<file path="config.mk">
export PLATFORM = ihp-sg13g2
export DESIGN_NAME = hash_table_lp_flat
export DESIGN_NICKNAME = d
export VERILOG_FILES = /design/src/rtl/hash_table_lp_pkg.sv /design/src/rtl/hash_table_lp_if.sv /design/src/rtl/hash_slot_ram.sv /design/src/rtl/hash_table_lp.sv /design/src/flat_wrapper.sv
export SDC_FILE = /design/constraint.sdc
export NUM_CORES = 2
export LEC_CHECK = 0
export BUFFER_PORTS_ARGS = -buffer_cell sg13g2_buf_4
export CAP_MARGIN = 20
export CORE_MARGIN = 20
export CORE_UTILIZATION = 35
export DETAILED_ROUTE_END_ITERATION = 16
export PLACE_DENSITY_LB_ADDON = 0.08
export SLEW_MARGIN = 20
export SYNTH_ARGS = -nofsm -noshare
export SYNTH_HDL_FRONTEND = slang
export SYNTH_SLANG_ARGS = --single-unit
</file>
<file path="constraint.sdc">
create_clock -name clk -period 2.88 [get_ports clk]
set_clock_uncertainty 0.15 [all_clocks]
set_input_delay 0.432 -clock clk [delete_from_list [all_inputs] [get_ports clk]]
set_output_delay 0.432 -clock clk [all_outputs]
set_load 0.01 [all_outputs]
</file>
<file path="src/rtl/hash_table_lp_pkg.sv">
// rtl/hash_table_lp_pkg.sv - shared operation codes, slot states and FSM states
package hash_table_lp_pkg;

   typedef enum logic [1:0] {
      OP_LOOKUP = 2'b00,
      OP_INSERT = 2'b01,
      OP_DELETE = 2'b10,
      OP_CLEAR  = 2'b11
   } op_e;

   typedef enum logic [1:0] {
      SLOT_EMPTY = 2'b00,
      SLOT_VALID = 2'b01,
      SLOT_TOMB  = 2'b10
   } slot_state_e;

   typedef enum logic [2:0] {
      ST_IDLE      = 3'd0,
      ST_PROBE     = 3'd1,
      ST_SSD_ISSUE = 3'd2,
      ST_SSD_WAIT  = 3'd3,
      ST_CLEAR     = 3'd4,
      ST_RESP      = 3'd5
   } fsm_state_e;

endpackage

</file>
<file path="src/rtl/hash_table_lp_if.sv">
// rtl/hash_table_lp_if.sv - request/response and SSD command bundle
interface hash_table_lp_if #(
   parameter int KEY_W   = 32,
   parameter int VALUE_W = 32,
   parameter int DATA_W  = 512,
   parameter int CNT_W   = 5
);
   logic               req_valid;
   logic               req_ready;
   logic [1:0]         operation;
   logic [KEY_W-1:0]   key;
   logic [DATA_W-1:0]  photo_data;
   logic               resp_valid;
   logic               hit;
   logic               success;
   logic [VALUE_W-1:0] value_out;
   logic [CNT_W-1:0]   count;
   logic               ssd_write;
   logic               ssd_delete;
   logic [DATA_W-1:0]  ssd_data_out;
   logic [VALUE_W-1:0] ssd_addr_out;
   logic [VALUE_W-1:0] ssd_addr_in;
   logic               ssd_ready;
   logic               ssd_done;

   modport master (
      output req_valid, operation, key, photo_data, ssd_addr_in, ssd_ready, ssd_done,
      input  req_ready, resp_valid, hit, success, value_out, count,
             ssd_write, ssd_delete, ssd_data_out, ssd_addr_out
   );

   modport slave (
      input  req_valid, operation, key, photo_data, ssd_addr_in, ssd_ready, ssd_done,
      output req_ready, resp_valid, hit, success, value_out, count,
             ssd_write, ssd_delete, ssd_data_out, ssd_addr_out
   );
endinterface

</file>
<file path="src/rtl/hash_slot_ram.sv">
// rtl/hash_slot_ram.sv - slot array with async read, sync write, resettable states
module hash_slot_ram
   import hash_table_lp_pkg::*;
#(
   parameter int DEPTH   = 16,
   parameter int KEY_W   = 32,
   parameter int VALUE_W = 32,
   localparam int L      = $clog2(DEPTH)
) (
   input  logic               clk,
   input  logic               reset_n,
   input  logic [L-1:0]       i_raddr,
   output slot_state_e        o_rstate,
   output logic [KEY_W-1:0]   o_rkey,
   output logic [VALUE_W-1:0] o_rval,
   input  logic               i_we,
   input  logic [L-1:0]       i_waddr,
   input  slot_state_e        i_wstate,
   input  logic [KEY_W-1:0]   i_wkey,
   input  logic [VALUE_W-1:0] i_wval
);
   slot_state_e        r_state [DEPTH];
   logic [KEY_W-1:0]   r_key   [DEPTH];
   logic [VALUE_W-1:0] r_val   [DEPTH];

   // slot states clear to EMPTY on reset so the table is empty the moment reset drops
   always_ff @(posedge clk or negedge reset_n) begin
      if (!reset_n) begin
         for (int i = 0; i < DEPTH; i++) r_state[i] <= SLOT_EMPTY;
      end else if (i_we) begin
         r_state[i_waddr] <= i_wstate;
      end
   end

   // key/address payload is only meaningful behind a non-EMPTY state, so it is not reset
   always_ff @(posedge clk) begin
      if (i_we) begin
         r_key[i_waddr] <= i_wkey;
         r_val[i_waddr] <= i_wval;
      end
   end

   assign o_rstate = r_state[i_raddr];
   assign o_rkey   = r_key[i_raddr];
   assign o_rval   = r_val[i_raddr];
endmodule

</file>
<file path="src/rtl/hash_table_lp.sv">
// rtl/hash_table_lp.sv - linear-probing key->SSD address table with SSD command sequencing
module hash_table_lp #(
   parameter int KEY_W     = 32,
   parameter int DEPTH     = 16,
   parameter int VALUE_W   = 32,
   parameter int DATA_W    = 512,
   parameter int MAX_PROBE = DEPTH
) (
   input  logic          clk,
   input  logic          reset_n,
   hash_table_lp_if.slave bus
);
   import hash_table_lp_pkg::*;

   localparam int L = $clog2(DEPTH);
   localparam logic [L:0]   PROBE_LAST = (L+1)'(MAX_PROBE - 1);
   localparam logic [L-1:0] IDX_LAST   = L'(DEPTH - 1);

   fsm_state_e         r_fsm;
   op_e                r_op;
   logic [KEY_W-1:0]   r_key;
   logic [DATA_W-1:0]  r_data;
   logic [L-1:0]       r_idx;
   logic [L:0]         r_probes;
   logic               r_have_free;
   logic [L-1:0]       r_free_idx;
   logic [L-1:0]       r_target;
   logic [VALUE_W-1:0] r_del_addr;
   logic               r_p_hit, r_p_success;
   logic [VALUE_W-1:0] r_p_value;
   logic               r_req_ready, r_resp_valid, r_hit, r_success;
   logic [VALUE_W-1:0] r_value;
   logic [L:0]         r_count;
   logic               r_ssd_write, r_ssd_delete;
   logic [DATA_W-1:0]  r_ssd_data;
   logic [VALUE_W-1:0] r_ssd_addr;

   slot_state_e        w_rd_state;
   logic [KEY_W-1:0]   w_rd_key;
   logic [VALUE_W-1:0] w_rd_val;
   logic               w_we;
   logic [L-1:0]       w_waddr;
   slot_state_e        w_wstate;
   logic [VALUE_W-1:0] w_wval;
   logic [L-1:0]       w_hash;
   logic               w_key_match, w_rd_empty, w_last, w_free_any;
   logic [L-1:0]       w_free_sel;
   logic               w_advance, w_go_ssd, w_record_free, w_res_hit, w_res_success;
   logic [VALUE_W-1:0] w_res_value;

   hash_slot_ram #(.DEPTH(DEPTH), .KEY_W(KEY_W), .VALUE_W(VALUE_W)) u_ram (
      .clk      (clk),
      .reset_n  (reset_n),
      .i_raddr  (r_idx),
      .o_rstate (w_rd_state),
      .o_rkey   (w_rd_key),
      .o_rval   (w_rd_val),
      .i_we     (w_we),
      .i_waddr  (w_waddr),
      .i_wstate (w_wstate),
      .i_wkey   (r_key),
      .i_wval   (w_wval)
   );

   assign w_hash      = bus.key[L-1:0] ^ bus.key[2*L-1:L];
   assign w_key_match = (w_rd_state == SLOT_VALID) && (w_rd_key == r_key);
   assign w_rd_empty  = (w_rd_state == SLOT_EMPTY);
   assign w_last      = (r_probes == PROBE_LAST);
   assign w_free_any  = r_have_free || (w_rd_state != SLOT_VALID);
   assign w_free_sel  = r_have_free ? r_free_idx : r_idx;

   // per-probe decision: advance to next slot, go issue an SSD command, or finish with a result
   always_comb begin
      w_advance     = 1'b0;
      w_go_ssd      = 1'b0;
      w_record_free = 1'b0;
      w_res_hit     = 1'b0;
      w_res_success = 1'b0;
      w_res_value   = '0;
      case (r_op)
         OP_LOOKUP: begin
            if (w_key_match) begin
               w_res_hit     = 1'b1;
               w_res_success = 1'b1;
               w_res_value   = w_rd_val;
            end else if (!w_rd_empty && !w_last) begin
               w_advance = 1'b1;
            end
         end
         OP_INSERT: begin
            if (w_key_match) begin
               w_res_hit = 1'b1;
            end else if (w_rd_empty || w_last) begin
               w_go_ssd = w_free_any;
            end else begin
               w_advance     = 1'b1;
               w_record_free = (w_rd_state == SLOT_TOMB) && !r_have_free;
            end
         end
         OP_DELETE: begin
            if (w_key_match) begin
               w_go_ssd = 1'b1;
            end else if (!w_rd_empty && !w_last) begin
               w_advance = 1'b1;
            end
         end
         default: ;
      endcase
   end

   // slot writes: clear sweep, or commit on SSD completion
   always_comb begin
      w_we     = 1'b0;
      w_waddr  = r_target;
      w_wstate = SLOT_EMPTY;
      w_wval   = '0;
      if (r_fsm == ST_CLEAR) begin
         w_we    = 1'b1;
         w_waddr = r_idx;
      end else if (r_fsm == ST_SSD_WAIT && bus.ssd_done) begin
         w_we = 1'b1;
         if (r_op == OP_INSERT) begin
            w_wstate = SLOT_VALID;
            w_wval   = bus.ssd_addr_in;
         end else begin
            w_wstate = SLOT_TOMB;
            w_wval   = r_del_addr;
         end
      end
   end

   // main FSM with registered outputs; reset abandons any in-flight SSD operation
   always_ff @(posedge clk or negedge reset_n) begin
      if (!reset_n) begin
         r_fsm        <= ST_IDLE;
         r_op         <= OP_LOOKUP;
         r_key        <= '0;
         r_data       <= '0;
         r_idx        <= '0;
         r_probes     <= '0;
         r_have_free  <= 1'b0;
         r_free_idx   <= '0;
         r_target     <= '0;
         r_del_addr   <= '0;
         r_p_hit      <= 1'b0;
         r_p_success  <= 1'b0;
         r_p_value    <= '0;
         r_req_ready  <= 1'b1;
         r_resp_valid <= 1'b0;
         r_hit        <= 1'b0;
         r_success    <= 1'b0;
         r_value      <= '0;
         r_count      <= '0;
         r_ssd_write  <= 1'b0;
         r_ssd_delete <= 1'b0;
         r_ssd_data   <= '0;
         r_ssd_addr   <= '0;
      end else begin
         r_resp_valid <= 1'b0;
         r_ssd_write  <= 1'b0;
         r_ssd_delete <= 1'b0;
         case (r_fsm)
            ST_IDLE: begin
               if (bus.req_valid && r_req_ready) begin
                  r_req_ready <= 1'b0;
                  r_op        <= op_e'(bus.operation);
                  r_key       <= bus.key;
                  r_data      <= bus.photo_data;
                  r_probes    <= '0;
                  r_have_free <= 1'b0;
                  if (op_e'(bus.operation) == OP_CLEAR) begin
                     r_idx <= '0;
                     r_fsm <= ST_CLEAR;
                  end else begin
                     r_idx <= w_hash;
                     r_fsm <= ST_PROBE;
                  end
               end
            end
            ST_PROBE: begin
               if (w_record_free) begin
                  r_have_free <= 1'b1;
                  r_free_idx  <= r_idx;
               end
               if (w_advance) begin
                  r_idx    <= r_idx + 1'b1;
                  r_probes <= r_probes + 1'b1;
               end else if (w_go_ssd) begin
                  r_target   <= (r_op == OP_INSERT) ? w_free_sel : r_idx;
                  r_del_addr <= w_rd_val;
                  r_fsm      <= ST_SSD_ISSUE;
               end else begin
                  r_p_hit     <= w_res_hit;
                  r_p_success <= w_res_success;
                  r_p_value   <= w_res_value;
                  r_fsm       <= ST_RESP;
               end
            end
            ST_SSD_ISSUE: begin
               if (bus.ssd_ready) begin
                  if (r_op == OP_INSERT) begin
                     r_ssd_write <= 1'b1;
                     r_ssd_data  <= r_data;
                  end else begin
                     r_ssd_delete <= 1'b1;
                     r_ssd_addr   <= r_del_addr;
                  end
                  r_fsm <= ST_SSD_WAIT;
               end
            end
            ST_SSD_WAIT: begin
               if (bus.ssd_done) begin
                  r_p_success <= 1'b1;
                  if (r_op == OP_INSERT) begin
                     r_count   <= r_count + 1'b1;
                     r_p_hit   <= 1'b0;
                     r_p_value <= bus.ssd_addr_in;
                  end else begin
                     r_count   <= r_count - 1'b1;
                     r_p_hit   <= 1'b1;
                     r_p_value <= r_del_addr;
                  end
                  r_fsm <= ST_RESP;
               end
            end
            ST_CLEAR: begin
               if (r_idx == IDX_LAST) begin
                  r_count     <= '0;
                  r_p_hit     <= 1'b0;
                  r_p_success <= 1'b1;
                  r_p_value   <= '0;
                  r_fsm       <= ST_RESP;
               end else begin
                  r_idx <= r_idx + 1'b1;
               end
            end
            ST_RESP: begin
               r_resp_valid <= 1'b1;
               r_hit        <= r_p_hit;
               r_success    <= r_p_success;
               r_value      <= r_p_value;
               r_req_ready  <= 1'b1;
               r_fsm        <= ST_IDLE;
            end
            default: begin
               r_req_ready <= 1'b1;
               r_fsm       <= ST_IDLE;
            end
         endcase
      end
   end

   assign bus.req_ready    = r_req_ready;
   assign bus.resp_valid   = r_resp_valid;
   assign bus.hit          = r_hit;
   assign bus.success      = r_success;
   assign bus.value_out    = r_value;
   assign bus.count        = r_count;
   assign bus.ssd_write    = r_ssd_write;
   assign bus.ssd_delete   = r_ssd_delete;
   assign bus.ssd_data_out = r_ssd_data;
   assign bus.ssd_addr_out = r_ssd_addr;
endmodule

</file>
<file path="src/flat_wrapper.sv">
// flat-port wrapper written by rule: the top's interface ports become plain ports
module hash_table_lp_flat import hash_table_lp_pkg::*;
#(
   parameter int KEY_W     = 32,
   parameter int DEPTH     = 16,
   parameter int VALUE_W   = 32,
   parameter int DATA_W    = 512,
   parameter int MAX_PROBE = DEPTH
)
  (clk, reset_n, bus_req_valid, bus_operation, bus_key, bus_photo_data, bus_ssd_addr_in, bus_ssd_ready, bus_ssd_done, bus_req_ready, bus_resp_valid, bus_hit, bus_success, bus_value_out, bus_count, bus_ssd_write, bus_ssd_delete, bus_ssd_data_out, bus_ssd_addr_out);
  hash_table_lp_if #(.KEY_W(KEY_W), .VALUE_W(VALUE_W), .DATA_W(DATA_W), .CNT_W(5)) bus_i ();
  input  logic clk;
  input  logic reset_n;
  input wire logic [$bits(bus_i.req_valid)-1:0] bus_req_valid;
  input wire logic [$bits(bus_i.operation)-1:0] bus_operation;
  input wire logic [$bits(bus_i.key)-1:0] bus_key;
  input wire logic [$bits(bus_i.photo_data)-1:0] bus_photo_data;
  input wire logic [$bits(bus_i.ssd_addr_in)-1:0] bus_ssd_addr_in;
  input wire logic [$bits(bus_i.ssd_ready)-1:0] bus_ssd_ready;
  input wire logic [$bits(bus_i.ssd_done)-1:0] bus_ssd_done;
  output wire logic [$bits(bus_i.req_ready)-1:0] bus_req_ready;
  output wire logic [$bits(bus_i.resp_valid)-1:0] bus_resp_valid;
  output wire logic [$bits(bus_i.hit)-1:0] bus_hit;
  output wire logic [$bits(bus_i.success)-1:0] bus_success;
  output wire logic [$bits(bus_i.value_out)-1:0] bus_value_out;
  output wire logic [$bits(bus_i.count)-1:0] bus_count;
  output wire logic [$bits(bus_i.ssd_write)-1:0] bus_ssd_write;
  output wire logic [$bits(bus_i.ssd_delete)-1:0] bus_ssd_delete;
  output wire logic [$bits(bus_i.ssd_data_out)-1:0] bus_ssd_data_out;
  output wire logic [$bits(bus_i.ssd_addr_out)-1:0] bus_ssd_addr_out;
  assign bus_i.req_valid = bus_req_valid;
  assign bus_i.operation = bus_operation;
  assign bus_i.key = bus_key;
  assign bus_i.photo_data = bus_photo_data;
  assign bus_i.ssd_addr_in = bus_ssd_addr_in;
  assign bus_i.ssd_ready = bus_ssd_ready;
  assign bus_i.ssd_done = bus_ssd_done;
  assign bus_req_ready = bus_i.req_ready;
  assign bus_resp_valid = bus_i.resp_valid;
  assign bus_hit = bus_i.hit;
  assign bus_success = bus_i.success;
  assign bus_value_out = bus_i.value_out;
  assign bus_count = bus_i.count;
  assign bus_ssd_write = bus_i.ssd_write;
  assign bus_ssd_delete = bus_i.ssd_delete;
  assign bus_ssd_data_out = bus_i.ssd_data_out;
  assign bus_ssd_addr_out = bus_i.ssd_addr_out;
  hash_table_lp #(.KEY_W(KEY_W), .DEPTH(DEPTH), .VALUE_W(VALUE_W), .DATA_W(DATA_W), .MAX_PROBE(MAX_PROBE)) u_core (.clk(clk), .reset_n(reset_n), .bus(bus_i));
endmodule
</file>
==> metrics.yaml <==
run_status:
  status: "complete, but fails checks"
  failed_checks: "fanout limit, setup timing"
sta:
  max_slew_margin_pct: 78.24
  tightest_slew_ps: 545.7
  rsz0062_at_grt: "yes"
  holdWs_ps: 123.4
  drv_slew: 0
  final-hold-violation-count: 0
  drv_fanout: 1
  setup_ws_ps: -261.9
  setup_violations: 82
  fin_crit_sh_pct: 109.1
  finalCriticalPeriod_ps: 3142
  fmax_mhz: 318.3
synth:
  syn_area_um2: 174700
  synth_comb_area_leader: "multiplexers"
  synthTopCellsByArea: "dfrbpq_1 (64%), mux2_1 (19%), mux4_1 (6.2%), o21ai_1 (3.2%), nand2_1 (2.8%)"
  yosys-top-cells-count: "dfrbpq_1 (2276), mux2_1 (1810), nand2_1 (671)"
  synth-compound-area-share_pct: 3.555
  syn_inst: 6575
  synth_mux_area_share_pct: 25.01
  yosysTopAreaCellShare_pct: 63.82
  ys.flop_type: "dfrbpq_1"
  synth.avg_cell_area_um2: 26.57
  synthSimpleGateAreaFrac_pct: 3.833
  synth.most_common_cell: "dfrbpq_1"
  ys_ff_latch: 2276
  synth-xor-area-share_pct: 0.3822
  yosysWarningCount: 1
  yosysSeqAreaShare_pct: 63.82
  synth_cell_types: 37
  yosys.area.top_type: "dfrbpq_1"
power:
  sw_frac_of_total_pct: 20.01
  peakVddDrop_uv: 23560
  sequentialPowerShare_pct: 51.7
  power_density_nw_per_um2: 480.7
  power_switching_mw: 22.29
  comb_power_share_pct: 21.0
  finalPower_mw: 111.4
  clkPwrFrac_pct: 27.3
  p_int_mw: 89.05
  leakage_nw: 18580
routing:
  via_per_inst: 5.988
  wl_metal4_um: 3773
  drtPass1Iterations: 5
  ant_nets: 0
  wl_metal2_um: 221900
  highest_layer: "Metal5"
  routed_wirelength_um: 430600
  route.detailed.wl_per_inst_um: 41.74
  drc: 0
  drtIter0Drc: 2569
  via_count: 61770
  wl_metal3_um: 204900
clock_network:
  path_clk_slew_ps: 30
  numCtsBuffers: 366
  clock-root-buffer: "buf_16"
  insertion_delay_ps: 480
  cts_max_level: 6
  cts_buffer_depth: 4
  cts_tree: "built"
  cts_num_sinks: 2276
global_routing:
  grt_pass1_vias: 67990
  grt_usage_pct: 9.567
  grt_pass1_wl_um: 600600
  grt_overflow_total: 0
  antenna_found_initial: 6
  grt_max_degree: 17
run:
  max-cap-violations: 0
die:
  placementRows: 186
  initial_core_util_pct: 35.19
  core_um2: 496400
  taps: 0
  chipWidth_um: 746.5
  io_pins: 1170
  die_h_um: 746.5
  die_area_um2: 557300
place:
  port_buffers: 1169
  dpl.hpwl_um: 338500
  post-place-ws_ps: -708.1
  routabilityCongestion: 0.5107
critical_path:
  worst-path-buf-inv: 9
  slowest_stage: "nand4_1"
  cp_max_fo: 8
  worstSetupEndpointType: "register"
  cpLargestDelayFamily: "buffers and inverters"
  cp-start-kind: "register"
  critPathRequiredTime_ps: 3080
  slowest_delay_ps: 330
  cp.arrival_ps: 3350
  crit_path_frequent_cell: "buf_2"
  path_class: "reg2reg"
  crit_path_cell_trace: "buf_2, buf_2, buf_4, mux4_1, mux4_1, xnor2_1, nand4_1, buf_4, or2_1, nor4_2, buf_2, a221oi_1, o21ai_1, buf_2, buf_1, buf_8, buf_16, mux2_1"
final_layout:
  antenna_cells: 0
  fin_nets: 10870
  synthToLayoutAreaGrowth_pct: 32.60
  drive_gt1_share_pct: 18.21
worst_hold_path:
  hold_path_class: "reg2reg"
[power by group through the flow]
stage               clock (mW)  sequential (mW)  combinational [mW]
finish                    30.4             57.6                23.4
global route              31.9             58.2                25.0
CTS                       30.7             57.7                23.6
detailed placement           0             58.0                22.6
global placement             0             58.0                22.5
floorplan                    0             56.7                15.9
[per-layer routing]
metal	vias up	global-route usage [%]
Metal5	-	0
Metal2	29320	21.94
Metal4	10	0.05833
Metal3	490	16.68
Metal1	31960	-
[through the flow]
| step | instance area (um2) | utilization, % | setup TNS [ps] | std cells |
|---|---|---|---|---|
| 6_report | 231700 | 46.66 | -18010 | 10320 |
| 3_3_place_gp | 203900 | 41.07 | -46470 | 9345 |
| 5_1_grt | 231700 | 46.66 | -32680 | 10320 |
| 3_5_place_dp | 203900 | 41.07 | -49210 | 9345 |
| 2_1_floorplan | 182100 | - | 0 | 7598 |
| 4_1_cts | 231600 | 46.65 | -17720 | 10320 |
[final cells by class]
cell class                 count  area [um2]
clock inverter                 1       5.443
inverter                      18       99.79
timing repair buffer        2923       37100
tie                         1024        7432
sequential                  2276      111500
fill                       26980      264800
multi-input combinational   3673       57300
clock buffer                 402       18210
[kinds of logic after synthesis]
family | after synthesis
AND/OR/NAND/NOR | 864
multiplexers | 2095
buffers and inverters | 625
XOR/XNOR | 46
flip-flops | 2276
AO/OA/AOI/OAI | 668
other | 1
[sequential cells by signal, indices dropped and copies added (netlist names), 2 cells and up]
name / flops
u_core.r_target: 4
u_core.r_probes: 5
u_core.r_data: 512
u_core.r_idx: 4
u_core.u_ram.r_key: 512
u_core.bus.ssd_addr_out: 32
u_core.bus.count: 5
u_core.r_p_value: 32
u_core.r_key: 32
u_core.r_free_idx: 4
u_core.u_ram.r_state: 32
u_core.r_fsm: 3
u_core.bus.value_out: 32
u_core.u_ram.r_val: 512
u_core.r_del_addr: 32
u_core.bus.ssd_data_out: 512
u_core.r_op: 2
[final timing paths]
| check | slack (ps) | endpoint | start | cells after the start |
|---|---|---|---|---|
| min reg2reg | 120 | u_core.r_probes[4] | u_core.r_probes[4] | 1 |
| max in group asynchronous | 1420 | u_core.r_data[45] | reset_n | 5 |
| max reg2reg | -260 | u_core.r_del_addr[22] | u_core.r_idx[1] | 18 |
| min | 120 | u_core.r_probes[4] | u_core.r_probes[4] | 1 |
| min in group asynchronous | 280 | u_core.r_data[496] | reset_n | 2 |
| max | -260 | u_core.r_del_addr[22] | u_core.r_idx[1] | 18 |
[what timing repair did]
action,in CTS,in global routing
hold endpoints to repair,550,0
hold buffers,550,0
gates resized for setup,41,7
setup endpoints to repair,82,82
pin swaps,13,0
setup buffers,17,4
[layout by cell type, fill, tap and decap left out, types with 33 or more instances in the layout]
master / n
mux4_1: 285
a21o_1: 34
dlygate4sd3_1: 550
buf_4: 1223
tiehi: 1024
dfrbpq_1: 2275
nor2_1: 33
and2_1: 35
buf_1: 910
mux2_1: 1810
o21ai_1: 611
xnor2_1: 38
buf_8: 78
buf_2: 150
buf_16: 414
nand2_1: 670
(Power assumes the default switching activity.)
